**config.mk**
```make
export PLATFORM = ihp-sg13g2
export DESIGN_NAME = time_digit_writer
export DESIGN_NICKNAME = d
export VERILOG_FILES = /design/src/rtl/time_digit_writer_pkg.sv /design/src/rtl/time_digit_writer_bcd_to_ascii.sv /design/src/rtl/time_digit_writer.sv
export SDC_FILE = /design/constraint.sdc
export NUM_CORES = 1
export LEC_CHECK = 0
export ABC_AREA = 1
export CELL_PAD_IN_SITES_DETAIL_PLACEMENT = 1
export CELL_PAD_IN_SITES_GLOBAL_PLACEMENT = 1
export CORE_MARGIN = 30
export CORE_UTILIZATION = 25
export DETAILED_ROUTE_END_ITERATION = 7
export DONT_BUFFER_PORTS = 1
export PLACE_DENSITY_LB_ADDON = 0.1
export SKIP_CTS_REPAIR_TIMING = 1
export SYNTH_ARGS = -nofsm -noshare
export SYNTH_HDL_FRONTEND = slang
export SYNTH_SLANG_ARGS = --single-unit
```
**constraint.sdc**
```tcl
create_clock -name i_clk -period 1.4 [get_ports i_clk]
set_input_delay 0.28 -clock i_clk [delete_from_list [all_inputs] [get_ports i_clk]]
set_output_delay 0.28 -clock i_clk [all_outputs]
set_load 0.05 [all_outputs]
```
**src/rtl/time_digit_writer_pkg.sv**
```systemverilog
// Shared definitions for the clock-time display writer.
// Contents:
//   - bit positions of each BCD field inside the 20-bit packed time
//   - the digit index enum (DIG_S1..DIG_H2)
//   - the LCD column offset of each digit, relative to the H2 column
//   - the ASCII codes used on the display
//   - the writer FSM state type
//   - field_of(): extracts one zero-extended digit field from the packed time
package time_disp_pkg;

    localparam int S1_LSB = 0;
    localparam int S1_MSB = 3;
    localparam int S2_LSB = 4;
    localparam int S2_MSB = 6;
    localparam int M1_LSB = 7;
    localparam int M1_MSB = 10;
    localparam int M2_LSB = 11;
    localparam int M2_MSB = 13;
    localparam int H1_LSB = 14;
    localparam int H1_MSB = 17;
    localparam int H2_LSB = 18;
    localparam int H2_MSB = 19;

    typedef enum logic [2:0] {
        DIG_S1 = 3'd0,
        DIG_S2 = 3'd1,
        DIG_M1 = 3'd2,
        DIG_M2 = 3'd3,
        DIG_H1 = 3'd4,
        DIG_H2 = 3'd5
    } digit_e;

    // Column offset per digit index; "HH:MM:SS" leaves gaps at +2 and +5
    // for the colons. Index 5 (H2) is the leftmost entry.
    localparam logic [5:0][2:0] COL_OFS = {3'd0, 3'd1, 3'd3, 3'd4, 3'd6, 3'd7};

    localparam logic [7:0] CH_ZERO    = 8'h30;
    localparam logic [7:0] CH_COLON   = 8'h3A;
    localparam logic [7:0] CH_SPACE   = 8'h20;
    localparam logic [7:0] CH_UNKNOWN = 8'h3F;

    typedef enum logic [2:0] {
        ST_INIT_C0 = 3'd0,
        ST_INIT_C1 = 3'd1,
        ST_LOAD    = 3'd2,
        ST_SEND    = 3'd3,
        ST_IDLE    = 3'd4
    } state_e;

    function automatic logic [3:0] field_of(input logic [19:0] t, input digit_e d);
        case (d)
            DIG_S1:  field_of = t[S1_MSB:S1_LSB];
            DIG_S2:  field_of = {1'b0, t[S2_MSB:S2_LSB]};
            DIG_M1:  field_of = t[M1_MSB:M1_LSB];
            DIG_M2:  field_of = {1'b0, t[M2_MSB:M2_LSB]};
            DIG_H1:  field_of = t[H1_MSB:H1_LSB];
            DIG_H2:  field_of = {2'b00, t[H2_MSB:H2_LSB]};
            default: field_of = 4'd0;
        endcase
    endfunction

endpackage

```
**src/rtl/time_digit_writer_bcd_to_ascii.sv**
```systemverilog
// Converts one digit field (already zero-extended to 4 bits) to ASCII.
//   digit      : field value
//   blank_zero : render a zero as a space instead of '0'
//   ascii      : '0'..'9', ' ' for a blanked zero, '?' for any value above 9
module bcd_to_ascii
    import time_disp_pkg::*;
(
    input  logic [3:0] digit,
    input  logic       blank_zero,
    output logic [7:0] ascii
);

    // Digit to character, out-of-range values take priority over blanking
    always_comb begin
        ascii = CH_UNKNOWN;
        if (digit > 4'd9) begin
            ascii = CH_UNKNOWN;
        end else if (blank_zero && (digit == 4'd0)) begin
            ascii = CH_SPACE;
        end else begin
            ascii = CH_ZERO + {4'd0, digit};
        end
    end

endmodule

```
**src/rtl/time_digit_writer.sv**
```systemverilog
// Writes the "HH:MM:SS" time onto an LCD, one character per changed digit.
// After reset both ':' separators are painted, then all six digits.
// Afterwards each i_time_wr_en strobe marks digits (i_time_sel) for rewrite
// from the newest snapshot of i_time_read_time; digits go out highest first
// (H2,H1,M2,M1,S2,S1) over a valid/ready handshake.
// Ports:
//   i_clk, i_rst      : clock, synchronous active-high reset
//   i_time_wr_en      : strobe qualifying i_time_sel / i_time_read_time
//   i_time_sel        : changed-digit mask, bit0=S1 .. bit5=H2
//   i_time_read_time  : packed BCD time
//   i_lcd_ready       : LCD driver accepts the presented character
//   o_lcd_valid/pos/char : character write request (registered)
//   o_busy            : low only when nothing is pending or in flight
// Optional build macro: LEADING_ZERO_BLANK_EN renders an H2 of zero as ' '.
module time_digit_writer
    import time_disp_pkg::*;
#(
    parameter int COL_BASE = 4,
    parameter int POS_W    = 4
) (
    input  logic             i_clk,
    input  logic             i_rst,
    input  logic             i_time_wr_en,
    input  logic [5:0]       i_time_sel,
    input  logic [19:0]      i_time_read_time,
    input  logic             i_lcd_ready,
    output logic             o_lcd_valid,
    output logic [POS_W-1:0] o_lcd_pos,
    output logic [7:0]       o_lcd_char,
    output logic             o_busy
);

    if ((COL_BASE + 7) >= (1 << POS_W)) begin : g_cfg_check
        $error("time_digit_writer: COL_BASE+7 does not fit in POS_W bits");
    end

    localparam logic [POS_W-1:0] COLON0_POS = POS_W'(COL_BASE + 2);
    localparam logic [POS_W-1:0] COLON1_POS = POS_W'(COL_BASE + 5);

    state_e           state_r, state_nxt_s;
    logic [5:0]       pending_r, pending_nxt_s;
    logic [19:0]      snapshot_r;
    logic             valid_r, valid_nxt_s;
    logic [POS_W-1:0] pos_r, pos_nxt_s;
    logic [7:0]       char_r, char_nxt_s;
    logic             busy_r;

    digit_e           load_dig_s;
    logic [5:0]       load_bit_s;
    logic [5:0]       clr_bit_s;
    logic [3:0]       load_field_s;
    logic             load_blank_s;
    logic [7:0]       load_char_s;
    logic [POS_W-1:0] load_pos_s;
    logic             xfer_s;

    assign xfer_s = valid_r & i_lcd_ready;

    // Highest pending digit wins; H2 is the most significant mask bit
    always_comb begin
        load_dig_s = DIG_S1;
        casez (pending_r)
            6'b1?????: load_dig_s = DIG_H2;
            6'b01????: load_dig_s = DIG_H1;
            6'b001???: load_dig_s = DIG_M2;
            6'b0001??: load_dig_s = DIG_M1;
            6'b00001?: load_dig_s = DIG_S2;
            6'b000001: load_dig_s = DIG_S1;
            default:   load_dig_s = DIG_S1;
        endcase
    end

    assign load_bit_s   = 6'b000001 << load_dig_s;
    assign load_field_s = field_of(snapshot_r, load_dig_s);
    assign load_pos_s   = POS_W'(COL_BASE) + POS_W'(COL_OFS[load_dig_s]);

`ifdef LEADING_ZERO_BLANK_EN
    assign load_blank_s = (load_dig_s == DIG_H2);
`else
    assign load_blank_s = 1'b0;
`endif

    bcd_to_ascii u_bcd_to_ascii (
        .digit      (load_field_s),
        .blank_zero (load_blank_s),
        .ascii      (load_char_s)
    );

    // Next state and next registered outputs of the write sequencer
    always_comb begin
        state_nxt_s = state_r;
        valid_nxt_s = valid_r;
        pos_nxt_s   = pos_r;
        char_nxt_s  = char_r;
        clr_bit_s   = 6'b000000;
        case (state_r)
            ST_INIT_C0: begin
                valid_nxt_s = 1'b1;
                char_nxt_s  = CH_COLON;
                if (xfer_s) begin
                    state_nxt_s = ST_INIT_C1;
                    pos_nxt_s   = COLON1_POS;
                end else begin
                    pos_nxt_s   = COLON0_POS;
                end
            end
            ST_INIT_C1: begin
                if (xfer_s) begin
                    state_nxt_s = ST_LOAD;
                    valid_nxt_s = 1'b0;
                end else begin
                    valid_nxt_s = 1'b1;
                end
            end
            ST_LOAD: begin
                if (pending_r == 6'b000000) begin
                    state_nxt_s = ST_IDLE;
                    valid_nxt_s = 1'b0;
                end else begin
                    // The bit is dropped when the digit is captured, so a
                    // strobe re-marking it while in flight forces a rewrite
                    // with the newer snapshot.
                    state_nxt_s = ST_SEND;
                    valid_nxt_s = 1'b1;
                    pos_nxt_s   = load_pos_s;
                    char_nxt_s  = load_char_s;
                    clr_bit_s   = load_bit_s;
                end
            end
            ST_SEND: begin
                if (xfer_s) begin
                    state_nxt_s = ST_LOAD;
                    valid_nxt_s = 1'b0;
                end else begin
                    valid_nxt_s = 1'b1;
                end
            end
            ST_IDLE: begin
                valid_nxt_s = 1'b0;
                if ((pending_r != 6'b000000) ||
                    (i_time_wr_en && (i_time_sel != 6'b000000))) begin
                    state_nxt_s = ST_LOAD;
                end else begin
                    state_nxt_s = ST_IDLE;
                end
            end
            default: begin
                state_nxt_s = ST_INIT_C0;
                valid_nxt_s = 1'b0;
            end
        endcase
    end

    // Pending mask merge: captured digit cleared, new strobe bits added
    always_comb begin
        pending_nxt_s = pending_r & ~clr_bit_s;
        if (i_time_wr_en) begin
            pending_nxt_s = pending_nxt_s | i_time_sel;
        end else begin
            pending_nxt_s = pending_nxt_s;
        end
    end

    // State, mask, snapshot and output registers
    always_ff @(posedge i_clk) begin
        if (i_rst) begin
            state_r    <= ST_INIT_C0;
            pending_r  <= 6'b111111;
            snapshot_r <= 20'd0;
            valid_r    <= 1'b0;
            pos_r      <= '0;
            char_r     <= 8'h00;
            busy_r     <= 1'b1;
        end else begin
            state_r   <= state_nxt_s;
            pending_r <= pending_nxt_s;
            valid_r   <= valid_nxt_s;
            pos_r     <= pos_nxt_s;
            char_r    <= char_nxt_s;
            busy_r    <= (state_nxt_s != ST_IDLE);
            if (i_time_wr_en) begin
                snapshot_r <= i_time_read_time;
            end
        end
    end

    assign o_lcd_valid = valid_r;
    assign o_lcd_pos   = pos_r;
    assign o_lcd_char  = char_r;
    assign o_busy      = busy_r;

endmodule

```
# After elaboration in Yosys (flattened, before gate mapping)

Memories as Yosys holds them, arrays and structs flattened.
Index checks and enable logic that the tools add are counted.
W data, S select, Z words.

Register bits after elaboration: 43
Bits in read-only memories: 24
Output and inout port bits: 14
Word-level logic and storage cells: 62
Memories: 1

Memories:

| name            | depth | bits a word | read ports | clocked after Yosys merged registers in | wr ports | RTL line                | source |
|---|---|---|---|---|---|---|---|
| (no name shown) | 8     | 3           | 1          | 0                                       | 0        | time_digit_writer.sv:75 | `assign load_pos_s = POS_W'(COL_BASE) + POS_W'(COL_OFS[load_dig_s]);` |

Add/subtract/negate cells: 2
Magnitude comparators: 2
Equality and inequality tests: 15
Shifts and indexed selects: 1
Muxes and demuxes: 20
Bitwise operators: 4
Reductions and logical operators: 10

Operator list:

| operator              | count |
|---|---|
| $pmux W4 S6           | 1 |
| $mux W6               | 3 |
| $mux W8               | 2 |
| $pmux W8 S2           | 1 |
| $mux W3               | 5 |
| $pmux W3 S5           | 1 |
| $eq A3 B2 Y1 const B  | 4 |
| $pmux W3 S4           | 1 |
| $reduce_bool A6 Y1    | 2 |
| $eq A3 B1 Y1 const B  | 3 |
| $eq A3 B3 Y1 const B  | 3 |
| $mux W4               | 2 |
| $pmux W4 S2           | 1 |
| $add A6 B4 Y7 const A | 1 |
| $and A6 B6 Y6         | 1 |
| $logic_not A3 Y1      | 2 |
| $logic_not A6 Y1      | 1 |
| $not A6 Y6            | 1 |
| $or A6 B6 Y6          | 1 |
| $shl A1 B3 Y6 const A | 1 |
| $eq A5 B1 Y1 const B  | 1 |
| $add A3 B3 Y4 const A | 1 |
| $eq A4 B1 Y1 const B  | 1 |
| $gt A4 B4 Y1 const B  | 1 |
| 12 further kinds      | 13 |

# Longest topological paths before layout

Word-level depth: 9
Mapped depth: 13
Gate-level depth less buffers: 12

# Modules after synthesis

From an unflattened synthesis, not the netlist that was laid out.

Cells, all modules: 279
Area, all modules: 4,105.7 um^2

Modules (own cells, without submodules):

| module            | instances | cells an instance | area each (um^2) |
|---|---|---|---|
| time_digit_writer | 1         | 261               | 3,947.9 |
| bcd_to_ascii      | 1         | 18                | 157.9 |

# Worst setup path before layout

Ideal clock, no wire load.

Path type: register -> register
From: register pending_r[5]
To: register pos_r[2], in the netlist o_lcd_pos[2]
Arrival time: 1,055 ps
Data required time: 1,278 ps
Setup slack: 223 ps
Stages on the path, launching flop included: 12
Period minus slack after synthesis: 1,177 ps
Cell sequence: dfrbpq_1 buf_16 nor2_2 nand2_2 inv_2 nand2_2 nor3_2 nor2_2 nor2_2 a21oi_2 o21ai_1 nor2b_1

Word-level cells in the longest chain between the ends: 7
Elaborated cells between the ends (all ways): 13
Classes of those cells: 1 x add/sub; 5 x eq/ne; 4 x mux; 2 x reduce/logical; 1 x memory

Ends and longest elaborated chain:

| element                                    | RTL line                 | source |
|---|---|---|
| start: declaration                         | time_digit_writer.sv:41  | `logic [5:0] pending_r, pending_nxt_s;` |
| start signal: assignment                   | time_digit_writer.sv:176 | `pending_r <= pending_nxt_s;` |
| $eq A5 B1 Y1, or another cell as far along | time_digit_writer.sv:62  | `casez (pending_r)` |
| $pmux W3 S5                                | time_digit_writer.sv:62  |  |
| $mem_v2 Z8 W3                              | n/a                      |  |
| $mux W3 (not written as such)              | time_digit_writer.sv:75  |  |
| $add A3 B3 Y4                              | time_digit_writer.sv:75  |  |
| $mux W4                                    | time_digit_writer.sv:116 | `if (pending_r == 6'b000000) begin` |
| $pmux W4 S2                                | time_digit_writer.sv:96  | `case (state_r)` |
| end signal: assignment                     | time_digit_writer.sv:178 | `pos_r <= pos_nxt_s;` |
| end: declaration                           | time_digit_writer.sv:44  | `logic [POS_W-1:0] pos_r, pos_nxt_s;` |

Parallel ways exist; a longest one is shown, timed or not. The select of a mux whose other input is x is not followed.
A chain may end at the register's enable or synchronous reset.

# Final worst setup path

From: register pending_r[4]
To: register char_r[0], in the netlist o_lcd_char[0]

Word-level cells in the longest chain between the ends: 8
Elaborated cells between the ends (all ways): 20
Classes of those cells: 1 x add/sub; 1 x order compare; 10 x eq/ne; 5 x mux; 3 x reduce/logical

Ends and longest elaborated chain:

| element                                       | RTL line                                                                   | source |
|---|---|---|
| $eq A5 B1 Y1, or another cell as far along    | time_digit_writer.sv:62                                                    |  |
| $pmux W3 S5                                   | time_digit_writer.sv:62                                                    |  |
| $eq A3 B3 Y1, or another cell as far along    | time_digit_writer_pkg.sv:51                                                | `case (d)` |
| $pmux W4 S6                                   | time_digit_writer_pkg.sv:51                                                |  |
| $add A6 B4 Y7 or $gt A4 B4 Y1 (tied branches) | time_digit_writer_bcd_to_ascii.sv:21, time_digit_writer_bcd_to_ascii.sv:16 |  |
| $mux W8                                       | time_digit_writer_bcd_to_ascii.sv:16                                       | `if (digit > 4'd9) begin` |
| $mux W8                                       | time_digit_writer.sv:116                                                   |  |
| $pmux W8 S2                                   | time_digit_writer.sv:96                                                    |  |
| end signal: assignment                        | time_digit_writer.sv:179                                                   | `char_r <= char_nxt_s;` |
| end: declaration                              | time_digit_writer.sv:45                                                    | `logic [7:0] char_r, char_nxt_s;` |

Parallel ways exist; a longest one is shown, timed or not. The select of a mux whose other input is x is not followed.

==> summary.txt <==
Status
  • Outcome: finished, final reports clean

Yosys
  • Synth warnings: 1
  • Commonest cells in the netlist: 40 x dfrbpq_1, 38 x a21oi_1, 38 x inv_1, 34 x nand2_1, 30 x o21ai_1
  • Yosys cell types: 25
  • Sequential area share after synthesis: 0.539
  • Cell with the most instances after synthesis: dfrbpq_1
  • Synthesized cell area: 0.00364 sq mm
  • Synth area leaders: dfrbpq_1 54%, a21oi_1 9.5%, o21ai_1 7.5%
  • Synth area leader: dfrbpq_1
  • Syn Area/Cell: 15.0 sq um
  • Yosys reg bits: 40
  • Share of the synthesized area in the top cell type: 0.539
  • Ys flop type: dfrbpq_1
  • Post-Syn Instances: 243

Timing
  • Max-slew violations: 0
  • Actual slew at the worst max-slew pin: 0.434 ns
  • Final clock period utilization by the worst path: 0.901
  • Final hold violation count: 0
  • Final hold slack: 0.106 ns
  • Normalized max-slew margin: 0.827
  • Skew final: 0.00708 ns
  • Fin crit period: 1.26 ns
  • Final worst slack: 0.138 ns
  • # setup viols final: 0
  • Max-fanout violation count: 0
  • Setup TNS: 0 ns
  • Fmax: 0.793 GHz

Setup path
  • RR Startpoint: pending_r[4]
  • Critical Path RT: 1.51 ns
  • Worst r2r dst: o_lcd_char[0]
  • Reg2reg setup slack: 0.14 ns
  • Crit. End Element: register
  • Critical path type: register to register
  • CP startpoint: pending_r[4]
  • Worst-path fanout max: 6
  • CP Data Arrival Time: 1.37 ns
  • Startpoint Class: register
  • FF-to-FF path depth: 11

Cells and area
  • Share of cells above drive strength 1: 0.0833
  • Layout area overhead: 12.3%
  • Register Area: 0.00196 sq mm
  • Multi-input gate area: 0.00132 sq mm
  • Fillers: 1056
  • ANT cells: 0
  • Nets@finish: 332

Clocking
  • Clock-pin transition on the worst setup and hold timing paths: 0.05 ns
  • Longest Clk Path Bufs: 2
  • TritonCTS Sinks: 40
  • TritonCTS clock tree: built
  • Worst skew pair latency: 0.23 ns
  • Total CTS buffers: 9
  • Root Driver: buf_4
  • H-tree levels: 3

Floorplan
  • Rows: 31
  • Initial core utilization: 0.259
  • Die ar.: 0.0326 sq mm
  • Die Wd: 181 microns
  • Die span in y: 181 microns
  • I/O pin cnt: 44
  • CORE AREA: 0.0141 sq mm
  • Tap cells: 0

Place
  • Dpl ws: 0.0577 ns
  • Detailed Place HPWL: 6530 microns
  • Routability cong.: 0.486
  • Port Buf Inserts: 0

Job
  • Maxcap violations: 0

Global route
  • First-pass GRT wire length: 12300 microns
  • Largest net degree at the start of global routing: 32
  • Vias in the first global route: 1836
  • Initial antenna violation count: 0
  • Total Routing Usage GR: 0.0343
  • GR Overflow Total: 0

Detailed routing
  • Via count: 1568
  • Drt initial violations: 65
  • Post-DR wirelength/cell: 26.5 microns
  • Drt first pass iters: 4
  • DRC violations left: 0
  • Antenna Violating Nets Remaining: 0
  • Vias per Instance: 5.23
  • Final WL: 7950 microns

Pwr
  • Power Dens Cells: 558 mW/mm^2
  • Maximum VDD drop: 5660 uV
  • Sw Ratio: 0.182
  • P_sw: 0.000415 W
  • Flop pwr share: 0.724
  • Leak: 608 nW
  • Comb power frac: 0.059
  • P_int: 0.00186 W
  • Clock Power Share: 0.217

Worst hold path
  • WHS Path Cells: 1
  • Hold Path Origin: i_rst
  • Hold endpoint: state_r[1]
  • Worst min path class: input pin to register
[power groups by stage]
stage | Combinational (W) | Sequential (W) | Clock, W
finish | 0.000136 | 0.00165 | 0.000494
global route | 0.000160 | 0.00165 | 0.000569
CTS | 0.000138 | 0.00165 | 0.000519
detailed placement | 0.000137 | 0.00167 | 0
global placement | 0.000137 | 0.00167 | 0
floorplan | 0.000113 | 0.00166 | 0
[worst max-delay path: stages (launching register included)]
cell and delay (ns):
dfrbpq_2 0.22, nor2_2 0.10, nand2_2 0.09, nor2b_2 0.15, nor2b_2 0.06, nand3_1 0.09, buf_1 0.09, nor2_1 0.03
nor3_1 0.12, nand2_1 0.09, nand2_1 0.04, a21oi_1 0.05
[through the flow]
stage                     instance area (sq um)  power (W)  std cells   util
after floorplan                            3930    0.00177        283      -
after global placement                     3920    0.00181        287  0.279
after detailed placement                   3920    0.00181        287  0.279
after CTS                                  4050    0.00231        296  0.288
after global routing                       4080    0.00238        300  0.290
final                                      4080    0.00228        300  0.290
[flip-flops by register name (all words and copies together), names as in the netlist]
name	flops
o_lcd_char	5
o_lcd_valid	1
state_r	3
o_busy	1
pending_r	6
snapshot_r	20
o_lcd_pos	4
[how the worst max path moves through the flow]
stage                     to  slack (ns)
6_report       o_lcd_char[0]        0.14
5_1_grt        o_lcd_char[0]      -0.009
4_1_cts        o_lcd_char[0]        0.03
3_5_place_dp   o_lcd_char[0]        0.06
3_3_place_gp   o_lcd_char[0]        0.14
2_1_floorplan   o_lcd_pos[2]        0.22
[layout by cell type (no fill, tap or decap), types with 2 or more instances in the layout]
cell type,netlist,routed
a22oi_1,4,4
tielo,1,2
nor2_2,3,3
buf_4,0,9
inv_2,2,3
nor2b_2,4,4
nor2_1,15,15
nand2_2,2,2
nand2_1,34,34
a21oi_1,38,38
nor3_1,6,6
buf_1,11,19
dfrbpq_1,40,39
tiehi,1,40
o21ai_1,30,30
inv_1,38,37
nand3_1,4,4
nor2b_1,2,2
[kinds of logic (layout without fill, tap and decap cells)]
logic type / count (synthesis) / after routing / synth area share
AO/OA/AOI/OAI: 74 / 74 / 0.189
AND/OR/NAND/NOR: 75 / 75 / 0.173
other: 2 / 42 / 0.00399
buffers and inverters: 52 / 69 / 0.0953
flip-flops: 40 / 40 / 0.539
[layout make-up]
| cell class | count | share of cell area |
|---|---|---|
| Inverter | 40 | 0.0546 |
| Timing Repair Buffer | 20 | 0.0360 |
| Clock buffer | 9 | 0.0320 |
| Tie cell | 42 | 0.0746 |
| Multi-Input combinational cell | 149 | 0.323 |
| Sequential cell | 40 | 0.480 |
[metal layers]
metal	share of wire	up-vias	routed length [microns]	track usage
Metal5	0	-	0	0
Metal3	0.45	5	3540	0.0595
Metal2	0.55	671	4350	0.0796
Metal4	0.0060	0	48	0
Metal1	-	892	-	-
No activity file was read; power rests on OpenSTA's default activity.
